<file path="config.mk">
export PLATFORM = ihp-sg13g2
export DESIGN_NAME = feed_fifo
export DESIGN_NICKNAME = d
export VERILOG_FILES = /design/src/rtl/feed_fifo_pkg.sv /design/src/rtl/feed_fifo_mem.sv /design/src/rtl/feed_fifo.sv
export SDC_FILE = /design/constraint.sdc
export NUM_CORES = 1
export LEC_CHECK = 0
export BUFFER_PORTS_ARGS = -buffer_cell sg13g2_buf_2
export CORE_MARGIN = 22
export CORE_UTILIZATION = 35
export CTS_CLUSTER_SIZE = 6
export DETAILED_ROUTE_END_ITERATION = 10
export PLACE_DENSITY_LB_ADDON = 0.25
export REMOVE_ABC_BUFFERS = 1
export SYNTH_ARGS = -nofsm -noshare
export SYNTH_HDL_FRONTEND = slang
export SYNTH_SLANG_ARGS = --single-unit
</file>
<file path="constraint.sdc">
create_clock -name clk -period 1.2 [get_ports clk]
set_input_delay 0.18 -clock clk [delete_from_list [all_inputs] [get_ports clk]]
set_output_delay 0.18 -clock clk [all_outputs]
set_load 0.05 [all_outputs]
</file>
<file path="src/rtl/feed_fifo_pkg.sv">
// Shared constants and helpers for the feed_fifo elastic input stage.
package feed_fifo_pkg;

  localparam int unsigned UNDERRUN_W = 16;
  localparam logic [UNDERRUN_W-1:0] UNDERRUN_MAX = '1;

  // Pointer width for a given depth: index bits plus one wrap bit.
  function automatic int unsigned ptr_width(input int unsigned depth);
    return $clog2(depth) + 1;
  endfunction

endpackage

</file>
<file path="src/rtl/feed_fifo_mem.sv">
// DEPTH x WIDTH register array: one synchronous write port, one combinational read port.
// No reset; contents are don't-care until written.
module feed_fifo_mem #(
  parameter int unsigned WIDTH = 8,
  parameter int unsigned DEPTH = 4,
  localparam int unsigned AW = $clog2(DEPTH)
) (
  input  logic             clk,
  input  logic             we,
  input  logic [AW-1:0]    waddr,
  input  logic [WIDTH-1:0] wdata,
  input  logic [AW-1:0]    raddr,
  output logic [WIDTH-1:0] rdata
);

  logic [WIDTH-1:0] mem_q [DEPTH];

  // Write the addressed entry on a write strobe.
  always_ff @(posedge clk) begin
    if (we) mem_q[waddr] <= wdata;
  end

  assign rdata = mem_q[raddr];

endmodule

</file>
<file path="src/rtl/feed_fifo.sv">
// Elastic input stage ahead of the delay pipeline: buffers producer words and
// presents one word per advance cycle on a registered output, inserting a zero
// bubble and counting the underrun when the buffer is empty.
module feed_fifo
  import feed_fifo_pkg::*;
#(
  parameter int unsigned WIDTH = 8,
  parameter int unsigned DEPTH = 4,
  localparam int unsigned AW = $clog2(DEPTH)
) (
  input  logic                  clk,
  input  logic                  reset,
  input  logic                  s_valid,
  output logic                  s_ready,
  input  logic [WIDTH-1:0]      s_data,
  input  logic                  m_en,
  output logic [WIDTH-1:0]      m_data,
  output logic                  m_valid,
  output logic [AW:0]           count,
  output logic [UNDERRUN_W-1:0] underrun_cnt
);

  typedef logic [ptr_width(DEPTH)-1:0] ptr_t;

  ptr_t                  wr_q, wr_d;
  ptr_t                  rd_q, rd_d;
  logic [WIDTH-1:0]      m_data_q, m_data_d;
  logic                  m_valid_q, m_valid_d;
  logic [UNDERRUN_W-1:0] underrun_q, underrun_d;

  logic             empty;
  logic             full;
  logic             push;
  logic [WIDTH-1:0] rd_word;

  assign empty   = (wr_q == rd_q);
  assign full    = (wr_q[AW-1:0] == rd_q[AW-1:0]) && (wr_q[AW] != rd_q[AW]);
  assign s_ready = !full && !reset;
  assign push    = s_valid && s_ready;

  feed_fifo_mem #(
    .WIDTH(WIDTH),
    .DEPTH(DEPTH)
  ) u_mem (
    .clk  (clk),
    .we   (push),
    .waddr(wr_q[AW-1:0]),
    .wdata(s_data),
    .raddr(rd_q[AW-1:0]),
    .rdata(rd_word)
  );

  // Next-state: write pointer on push; output register, read pointer and
  // underrun counter only move on an advance strobe.
  always_comb begin
    wr_d       = wr_q;
    rd_d       = rd_q;
    m_data_d   = m_data_q;
    m_valid_d  = m_valid_q;
    underrun_d = underrun_q;
    if (push) wr_d = wr_q + 1'b1;
    if (m_en) begin
      if (!empty) begin
        m_data_d  = rd_word;
        m_valid_d = 1'b1;
        rd_d      = rd_q + 1'b1;
      end else begin
        m_data_d  = '0;
        m_valid_d = 1'b0;
        if (underrun_q != UNDERRUN_MAX) underrun_d = underrun_q + 1'b1;
      end
    end
  end

  // State registers with asynchronous flush.
  always_ff @(posedge clk or posedge reset) begin
    if (reset) begin
      wr_q       <= '0;
      rd_q       <= '0;
      m_data_q   <= '0;
      m_valid_q  <= 1'b0;
      underrun_q <= '0;
    end else begin
      wr_q       <= wr_d;
      rd_q       <= rd_d;
      m_data_q   <= m_data_d;
      m_valid_q  <= m_valid_d;
      underrun_q <= underrun_d;
    end
  end

  assign m_data       = m_data_q;
  assign m_valid      = m_valid_q;
  assign count        = wr_q - rd_q;
  assign underrun_cnt = underrun_q;

endmodule

</file>
==> results of run 1 <==
-- registers in the layout, indices dropped and copies added (netlist names) --
name          cells
m_data            8
m_valid           1
rd_q              3
u_mem.mem_q      32
underrun_cnt     16
wr_q              3
-- critical path, stage by stage (launching register included) --
cell and delay (ns):
dfrbpq_2 0.20, xnor2_1 0.13, nand3b_1 0.15, buf_1 0.11, and2_2 0.11, buf_8 0.09
-- stage by stage --
step            TNS, ns  total power, mW  utilization [%]  cells
4_1_cts          -1.131            9.016            44.80    352
2_1_floorplan    -14.14            6.151                -    247
3_5_place_dp   -0.09839            7.035            40.78    326
6_report        -0.4219            9.138            45.78    359
5_1_grt          -2.745            9.569            45.78    359
3_3_place_gp   -0.08479            6.991            40.78    326
-- synthesized netlist by cell type (all sizes together) --
cell	instances	area (µm²)
inv	15	81.65
nand4	5	54.43
nand2	12	87.09
nand3b	1	12.70
nor2b	2	18.14
nor2	7	54.43
tiehi	1	7.258
mux2	35	635.0
nor4	3	54.43
or2	1	9.072
nand2b	5	45.36
mux4	8	304.8
o21ai	9	81.65
xor2	4	58.06
xnor2	16	232.2
nand3	17	154.2
nor3	4	50.80
dfrbpq	63	3086
a21oi	5	45.36
and2	3	27.22
buf	9	114.3
-- metal layers --
layer | vias to the layer above | global-route usage (%) | share of wire (%)
Metal3 | 10 | 8.366 | 50
Metal1 | 1080 | - | -
Metal5 | - | 0 | 0
Metal4 | 0 | 0 | 0.68
Metal2 | 893 | 10.55 | 50
-- kinds of logic (layout without fill, tap and decap cells) --
kind of cell / after synthesis / count (layout) / synth area share [%]
AOI/OAI and AO/OA: 14 / 14 / 2.436
xor gates and xnor gates: 20 / 20 / 5.567
buffers and inverters: 24 / 127 / 3.758
DFF: 63 / 63 / 59.19
muxes: 43 / 43 / 18.02
other: 1 / 32 / 0.1392
and+or+nand+nor: 60 / 60 / 10.89
-- where the power goes --
| part | internal (mW) | switching (mW) |
|---|---|---|
| registers | 4.01 | 0.308 |
| logic | 1.69 | 1.55 |
| clock network | 1.01 | 0.573 |
| total | 6.71 | 2.43 |
-- worst max path at each step --
stage	endpoint	slack, ns	cells past startpoint
2_1_floorplan	underrun_cnt[11]	-0.40	5
6_report	s_ready	-0.1	5
5_1_grt	s_ready	-0.19	5
3_3_place_gp	underrun_cnt[11]	-0.03	7
4_1_cts	count[2]	-0.09	5
3_5_place_dp	underrun_cnt[11]	-0.03	7
-- final cells by class --
cell class                 instances  area, µm²
fill                             850       7996
multi-input combinational        137       1972
clock buffer                      17      391.9
timing repair buffer              94      963.4
tie                               32      232.2
sequential                        63       3097
inverter                          15      88.91
clock inverter                     1      5.443
-- repair_timing --
action | CTS | global route
endpoints found under the setup margin | 8 | 50
pin swaps | 12 | 17
resized for setup | 30 | 16
setup buffers | 8 | 10
==> flow_summary.json, run 1 <==
{
  "worstSetupStartpoint": "rd_q[0]",
  "hpwlAfterDp_um": 6668,
  "core_um2": 14750,
  "die-area_um2": 27580,
  "synthToLayoutAreaGrowth_pct": 29.47,
  "endpoint_kind": "output pin",
  "place_area_um2": 6015,
  "ys_ff_latch": 63,
  "cts_tree": "done",
  "r2r-end": "underrun_cnt[8]",
  "place_congestion": 0.5218,
  "grt_pass1_wl_um": 14140,
  "wl_metal2_um": 4492,
  "violations": "fanout limit, setup timing",
  "fin_hold_ws_ns": 0.05690,
  "worst_slack_ns": -0.09867,
  "reg2regPathDepth": 9,
  "grt_overflow_total": 0,
  "hold_buffers": 0,
  "cp.required_ns": 1.02,
  "clkTransAtPathRegs_ns": 0.03,
  "drv_fanout": 1,
  "ff2ff_setup_slack_ns": -0.05,
  "layout_commonest_cell": "dfrbpq_1",
  "min_period_ns": 1.299,
  "grt_start_max_net_pins": 17,
  "critical_path_class": "reg -> out",
  "start_kind": "flip-flop",
  "yosys.cell_types.count": 25,
  "final_area_um2": 6751,
  "cts-htree-levels": 4,
  "post-place-ws_ns": -0.02861,
  "routed_wl_um": 9060,
  "worstPathArrival_ns": 1.12,
  "vdd_drop_max_v": 0.01882,
  "viasPerCell": 5.524,
  "port_buffers": 40,
  "clk_latency_ns": 0.34,
  "drive_gt1_share_pct": 29.25,
  "route.detailed.drc": 0,
  "cts_buffers": 17,
  "ant_nets": 0,
  "cap_viol_max_count": 0,
  "status": "finished, violations left",
  "synth_warnings": 1,
  "rows": 32,
  "period_share_pct": 108.2,
  "wl_metal4_um": 62,
  "finalHoldViolCount": 0,
  "ios": 41,
  "worst_slew_pin_slew_ns": 0.2651,
  "drt-pass1-iter-count": 4,
  "clock-sinks": 63,
  "timing.rr.start": "rd_q[0]",
  "leakage_nw": 545.3,
  "postSynthAreaPerCell_um2": 23.18,
  "hold_class": "in -> reg",
  "fin_skew_ns": 0.007322,
  "max_freq_mhz": 770.0,
  "hold_depth": 2,
  "tap_cells": 0,
  "timing.slew.headroom_pct": 89.43,
  "critPathMaxFanout": 2,
  "wl_per_cell_um": 25.24,
  "p_per_area_nw_per_um2": 1354,
  "metal3_length_um": 4505,
  "first_iter_violations": 74,
  "holdCritStartpoint": "s_data[0]",
  "ys_seq_area_share_pct": 59.19,
  "syn-cell-area_um2": 5215,
  "final_cell_mix": "dfrbpq_1 (57), buf_2 (50), mux2_1 (35)",
  "rsz0062_at_grt": "yes",
  "fin_nets": 372,
  "whs_endpoint": "u_mem.mem_q[1][0]",
  "finalSetupViolCount": 16,
  "fp.dieH_um": 166.1,
  "root_buffer": "buf_4",
  "final_max_slew_viol_count": 0,
  "route.vias.total": 1983,
  "dieWidth_um": 166.1,
  "first_global_vias": 2173,
  "antenna-diode-count": 0,
  "start_util_pct": 35.36,
  "syn-instance-count": 225,
  "grtUsageTotal_pct": 4.675,
  "cts_buffer_depth": 2,
  "antenna_found_initial": 0
}
No activity file was read; power rests on OpenSTA's default activity.
==> run 2: changes to the inputs <==
SYNTH_HIERARCHICAL = 1   (was not set)
==> flow_summary.json, run 2 <==
{
  "antenna_found_initial": 0,
  "postSynthAreaPerCell_um2": 22.50,
  "syn-instance-count": 238,
  "wl_per_cell_um": 26.69,
  "multi_input_area_um2": 2152,
  "largest_register": "u_mem/mem_q",
  "reg2regPathDepth": 7,
  "ff2ff_setup_slack_ns": -0.04,
  "finalSetupViolCount": 6,
  "holdCritStartpoint": "s_data[6]",
  "final_cell_mix": "dfrbpq_1 (57), buf_2 (48), mux2_1 (36)",
  "start_util_pct": 35.89,
  "hpwlAfterDp_um": 7240,
  "drv_fanout": 1,
  "fin_skew_ns": 0.002424,
  "synth_warnings": 4,
  "min_period_ns": 1.252,
  "cts_buffer_depth": 2,
  "worst_slack_ns": -0.05220,
  "hold_depth": 2,
  "ys_seq_area_share_pct": 57.62,
  "tap_cells": 0,
  "regArea_um2": 3097,
  "routed_wl_um": 9823,
  "grt_pass1_wl_um": 15110,
  "rows": 32,
  "route.detailed.drc": 0,
  "grt_start_max_net_pins": 17,
  "critPathMaxFanout": 2,
  "cp.required_ns": 1.02,
  "fillers": 877,
  "grtUsagemetal2_pct": 12.30,
  "timing.rr.start": "rd_q[1]",
  "cts-htree-levels": 4,
  "hold_class": "in -> reg",
  "timing.slew.headroom_pct": 90.63,
  "leakage_nw": 539.3,
  "grtUsageTotal_pct": 4.894,
  "post-synth-top-count-cell": "dfrbpq_1",
  "clock-sinks": 63,
  "first_global_vias": 2230,
  "yosys-top-cells-count": "dfrbpq_1 (63), mux2_1 (36), nand3_1 (15)",
  "cts_buffers": 17,
  "largest_reg_flops": 32,
  "fp.dieH_um": 167.7,
  "vdd_drop_max_v": 0.02986,
  "rsz0062_at_grt": "yes",
  "synth_top_cell_by_area": "dfrbpq_1",
  "worst_slew_pin_slew_ns": 0.2348,
  "synthFlopType": "dfrbpq_1",
  "antenna-diode-count": 0,
  "grt_busiest_layer": "Metal2",
  "critical_path_class": "reg -> out",
  "metal3_length_um": 4336,
  "cts_tree": "done",
  "die-area_um2": 28130,
  "route.vias.total": 2066,
  "max_freq_mhz": 798.6,
  "status": "finished, violations left",
  "final_area_um2": 6964,
  "hold_buffers": 0,
  "ant_nets": 0,
  "p_per_area_nw_per_um2": 1336,
  "period_share_pct": 104.4,
  "wl_metal2_um": 5380,
  "first_iter_violations": 56,
  "cap_viol_max_count": 0,
  "core_um2": 14920,
  "clkTransAtPathRegs_ns": 0.03,
  "finalHoldViolCount": 0,
  "synth_top_area_share_pct": 57.62,
  "whs_endpoint": "u_mem/mem_q[1][6]",
  "root_buffer": "buf_4",
  "dieWidth_um": 167.7,
  "clk_latency_ns": 0.33,
  "port_buffers": 40,
  "yosys.cell_types.count": 30,
  "worstPathArrival_ns": 1.07,
  "syn-cell-area_um2": 5356,
  "fin_cells": 368,
  "place_area_um2": 6183,
  "start_kind": "flip-flop",
  "drt-pass1-iter-count": 4,
  "grtUsagemetal4_pct": 0,
  "grt_overflow_total": 0,
  "use_metal3_pct": 7.794,
  "ys_ff_latch": 63,
  "endpoint_kind": "output pin",
  "viasPerCell": 5.614,
  "synthToLayoutAreaGrowth_pct": 30.01,
  "synthTopCellsByArea": "dfrbpq_1 (58%), mux2_1 (12%), mux4_1 (5.7%), nand3_1 (2.5%), xor2_1 (2.4%)",
  "r2r-end": "underrun_cnt[12]",
  "layout_commonest_cell": "dfrbpq_1",
  "violations": "fanout limit, setup timing",
  "final_max_slew_viol_count": 0,
  "ios": 41,
  "dpl.cell_count": 338,
  "fin_nets": 381,
  "wl_metal4_um": 105,
  "place_congestion": 0.5106,
  "setup_tns_ns": -0.1915,
  "drive_gt1_share_pct": 28.53
}
-- run 2: changes by cell type after synthesis, moves of 3 or more --
| cell | change |
|---|---|
| xnor2_1 | -8 |
| nand2_1 | -4 |
| nor3_1 | +4 |
| nor4_1 | +3 |
| nand4_1 | +3 |
| and4_1 | +3 |
| xor2_1 | +5 |
| and2_1 | +3 |
| nand2b_1 | -3 |
| a21oi_1 | +4 |
-- run 2: area by class of cell --
cell class,count,area share [%]
inverters,16,1.355
multi-input cells,149,30.90
tie cells,32,3.335
repair buffers,90,14.23
clock buffers,17,5.628
clock inverters,1,0.07817
flip-flops and latches,63,44.48
-- run 2: worst max path at each step --
stage,slack [ns],startpoint,depth (start not counted),to
2_1_floorplan,-1.04,rd_q[0],5,u_mem/mem_q[2][0]
6_report,-0.05,rd_q[1],4,count[1]
4_1_cts,-0.07,rd_q[0],5,count[2]
3_3_place_gp,-0.04,rd_q[0],5,m_data[6]
3_5_place_dp,-0.08,rd_q[0],5,m_data[6]
5_1_grt,-0.13,rd_q[1],4,count[1]
-- run 2: logic make-up (layout without fill, tap and decap cells) --
logic type                Yosys count  after routing  synth area share (%)
AOI/OAI and AO/OA                  21             21                 3.590
xor gates and xnor gates           17             17                 4.607
buffers and inverters              25            124                 3.489
DFF                                63             63                 57.62
muxes                              44             44                 17.89
other                               1             32                0.1355
and+or+nand+nor                    67             67                 12.67
-- run 2: power breakdown --
| group | total, mW | internal (mW) | switching, mW |
|---|---|---|---|
| registers | 4.30 | 3.98 | 0.315 |
| clock network | 1.57 | 1.00 | 0.564 |
| logic | 3.44 | 1.82 | 1.62 |
-- run 2: what timing repair did --
action / CTS / global route
endpoints found under the setup margin: 12 / 44
resized for setup: 28 / 23
setup buffers: 2 / 10
pin swaps: 5 / 17
-- run 2: metal layers --
layer | vias up | part of all wire [%]
Metal3 | 17 | 44
Metal2 | 910 | 55
Metal5 | - | 0
Metal4 | 0 | 1.1
Metal1 | 1139 | -
-- run 2: critical path, stage by stage, from the launching register on --
cell and delay, ns:
dfrbpq_2 0.20, xor2_1 0.15, buf_2 0.12, xor2_1 0.15
buf_8 0.13
-- run 2: metrics by stage --
| step | power, mW | worst slack, ns | utilization (%) | hold slack (ns) |
|---|---|---|---|---|
| after floorplan | 6.167 | -1.041 | - | 0.2519 |
| after global placement | 7.037 | -0.03861 | 41.44 | 0.2829 |
| after detailed placement | 7.075 | -0.07587 | 41.44 | 0.2868 |
| after CTS | 9.034 | -0.07232 | 45.09 | 0.04562 |
| after global routing | 9.723 | -0.1280 | 46.67 | 0.02991 |
| final | 9.301 | -0.05220 | 46.67 | 0.06370 |
==> run 3: changes to the inputs <==
ABC_AREA = 1   (was not set)
CELL_PAD_IN_SITES_DETAIL_PLACEMENT = 0   (was not set)
CELL_PAD_IN_SITES_GLOBAL_PLACEMENT = 2   (was not set)
clock period = 1.35 ns   (was 1.2 ns; I/O delays follow)
==> flow_summary.json, run 3 <==
{
  "start_util_pct": 36.07,
  "fin_cells": 562,
  "ant_nets": 0,
  "cts_buffers": 17,
  "hold_class": "in -> reg",
  "p_per_area_nw_per_um2": 1042,
  "cts-htree-levels": 4,
  "antenna_found_initial": 0,
  "reg2regPathDepth": 15,
  "syn-instance-count": 411,
  "clkTransAtPathRegs_ns": 0.03,
  "finalSetupViolCount": 13,
  "rows": 34,
  "first_iter_violations": 140,
  "largest_register": "u_mem/mem_q",
  "drive_gt1_share_pct": 22.95,
  "finalHoldViolCount": 0,
  "rsz0062_at_grt": "yes",
  "core_um2": 16900,
  "critical_path_class": "reg -> reg",
  "synthToLayoutAreaGrowth_pct": 25.24,
  "r2r-end": "underrun_cnt[9]",
  "synthTopCellsByArea": "dfrbpq_1 (51%), nand2_1 (17%), nand3_1 (5.4%), nand2_2 (3.9%), nor2b_1 (3.0%)",
  "clock-sinks": 63,
  "tap_cells": 0,
  "fin_nets": 575,
  "yosys.cell_types.count": 23,
  "cts_tree": "done",
  "place_congestion": 0.5176,
  "dpl.cell_count": 524,
  "endpoint_kind": "flip-flop",
  "final_cell_mix": "nand2_1 (141), dfrbpq_1 (62), buf_1 (57)",
  "route.vias.total": 2784,
  "worstSetupEndpoint": "underrun_cnt[9]",
  "cts_buffer_depth": 2,
  "synthFlopType": "dfrbpq_1",
  "fin_skew_ns": 0.002111,
  "worst_slew_pin_slew_ns": 0.2202,
  "grt_pass1_wl_um": 18400,
  "worst_slack_ns": -0.09397,
  "clk_latency_ns": 0.33,
  "worstSetupStartpoint": "underrun_cnt[2]",
  "ys_ff_latch": 63,
  "viasPerCell": 4.954,
  "ff2ff_setup_slack_ns": -0.09,
  "synth_top_area_share_pct": 50.63,
  "drt-pass1-iter-count": 4,
  "grt_overflow_total": 0,
  "switching_share_pct": 30.85,
  "root_buffer": "buf_4",
  "hold_depth": 2,
  "fp.dieH_um": 176.0,
  "leakage_nw": 611.4,
  "wl_per_cell_um": 20.18,
  "cap_viol_max_count": 0,
  "critPathMaxFanout": 3,
  "routed_wl_um": 11340,
  "cp.required_ns": 1.56,
  "route.detailed.drc": 0,
  "clkPwrFrac_pct": 17.7,
  "worstPathArrival_ns": 1.66,
  "internal_power_mw": 5.501,
  "switchingPower_mw": 2.454,
  "grtUsageTotal_pct": 5.251,
  "min_period_ns": 1.444,
  "post-synth-top-count-cell": "nand2_1",
  "largest_reg_flops": 32,
  "synth_top_cell_by_area": "dfrbpq_1",
  "ios": 41,
  "antenna-diode-count": 0,
  "first_global_vias": 3043,
  "start_kind": "flip-flop",
  "timing.slew.headroom_pct": 91.22,
  "timing.rr.start": "underrun_cnt[2]",
  "status": "finished, violations left",
  "vdd_drop_max_v": 0.03040,
  "grt_start_max_net_pins": 17,
  "die-area_um2": 30970,
  "yosys-top-cells-count": "nand2_1 (145), dfrbpq_1 (63), nand3_1 (36)",
  "postSynthAreaPerCell_um2": 14.83,
  "seq_power_share_pct": 46.7,
  "ys_seq_area_share_pct": 50.63,
  "fin_util_pct": 45.17,
  "layout_commonest_cell": "nand2_1",
  "post-place-ws_ns": -0.07827,
  "drv_fanout": 1,
  "period_share_pct": 107.0,
  "pwr-share-comb_pct": 35.6,
  "violations": "fanout limit, setup timing",
  "syn-cell-area_um2": 6096,
  "port_buffers": 40,
  "max_freq_mhz": 692.5,
  "final_max_slew_viol_count": 0,
  "fin_hold_ws_ns": 0.03820,
  "hpwlAfterDp_um": 8747,
  "synth_warnings": 4,
  "dieWidth_um": 176.0,
  "setup_tns_ns": -0.6884
}
[run 3: cell types whose count changed in the layout (fill, tap and decap cells not counted), moves of 15 or more]
cell / change
nand2_2: +26
nand2_1: +133
nor2b_1: +17
inv_1: +15
mux2_1: -36
buf_1: +32
nand3_1: +21
[run 3: per-stage QoR]
stage / power [mW] / cell area (µm²)
2_1_floorplan: 5.448 / 6080
3_3_place_gp: 6.310 / 6915
3_5_place_dp: 6.347 / 6915
4_1_cts: 7.960 / 7490
5_1_grt: 8.468 / 7635
6_report: 7.955 / 7635
[run 3: cell families after synthesis]
group / count (synthesis) / synth area share (%)
compound gates: 17 / 2.530
xor+xnor: 17 / 4.048
buf+inv: 52 / 7.530
flops: 63 / 50.63
other cells: 1 / 0.1190
simple gates: 261 / 35.15
[run 3: cell type report]
| class | instances | area, µm² |
|---|---|---|
| sequential | 63 | 3088 |
| multi-input combinational | 295 | 2613 |
| clock buffer | 17 | 391.9 |
| fill | 1078 | 9268 |
| tie | 32 | 232.2 |
| clock inverter | 1 | 5.443 |
| inverter | 37 | 226.8 |
| timing repair buffer | 117 | 1078 |
[run 3: what timing repair did]
item                                    4_1_cts  5_1_grt
setup buffers                                11       11
pin swaps                                     3       12
resized for setup                            21       15
endpoints found under the setup margin       20       50
hold buffers                                  0        0
[run 3: how the worst min path moves through the flow]
stage | startpoint | end
2_1_floorplan | wr_q[2] | wr_q[2]
3_3_place_gp | u_mem/mem_q[0][7] | u_mem/mem_q[0][7]
3_5_place_dp | u_mem/mem_q[0][1] | u_mem/mem_q[0][1]
4_1_cts | m_en | m_valid
5_1_grt | m_en | m_valid
6_report | m_en | m_valid
[run 3: routing by layer]
| metal | vias to the layer above | part of all wire [%] | routed length, µm | global-route usage [%] |
|---|---|---|---|---|
| Metal5 | - | 0 | 0 | 0 |
| Metal4 | 0 | 0 | 0 | 0 |
| Metal3 | 0 | 45 | 5159 | 8.634 |
| Metal2 | 1185 | 55 | 6181 | 12.82 |
| Metal1 | 1599 | - | - | - |
[run 3: worst max-delay path, cell delays in order (launching register included)]
cell and delay, ns:
dfrbpq_1 0.19, inv_1 0.04, nor3_2 0.10, nand3_1 0.12, nor3_2 0.11, buf_1 0.10
buf_1 0.07, buf_1 0.06, buf_1 0.07, buf_1 0.07, buf_1 0.07, buf_1 0.07
a21oi_1 0.06, nor2_1 0.06, nand3_1 0.10, nand2_2 0.04
[run 3: power by group through the flow]
stage          registers, mW  clock network [mW]  logic (mW)
2_1_floorplan           4.02                   0        1.43
3_3_place_gp            3.75                   0        2.56
3_5_place_dp            3.74                   0        2.61
4_1_cts                 3.73                1.46        2.78
5_1_grt                 3.77                1.53        3.17
6_report                3.71                1.41        2.84
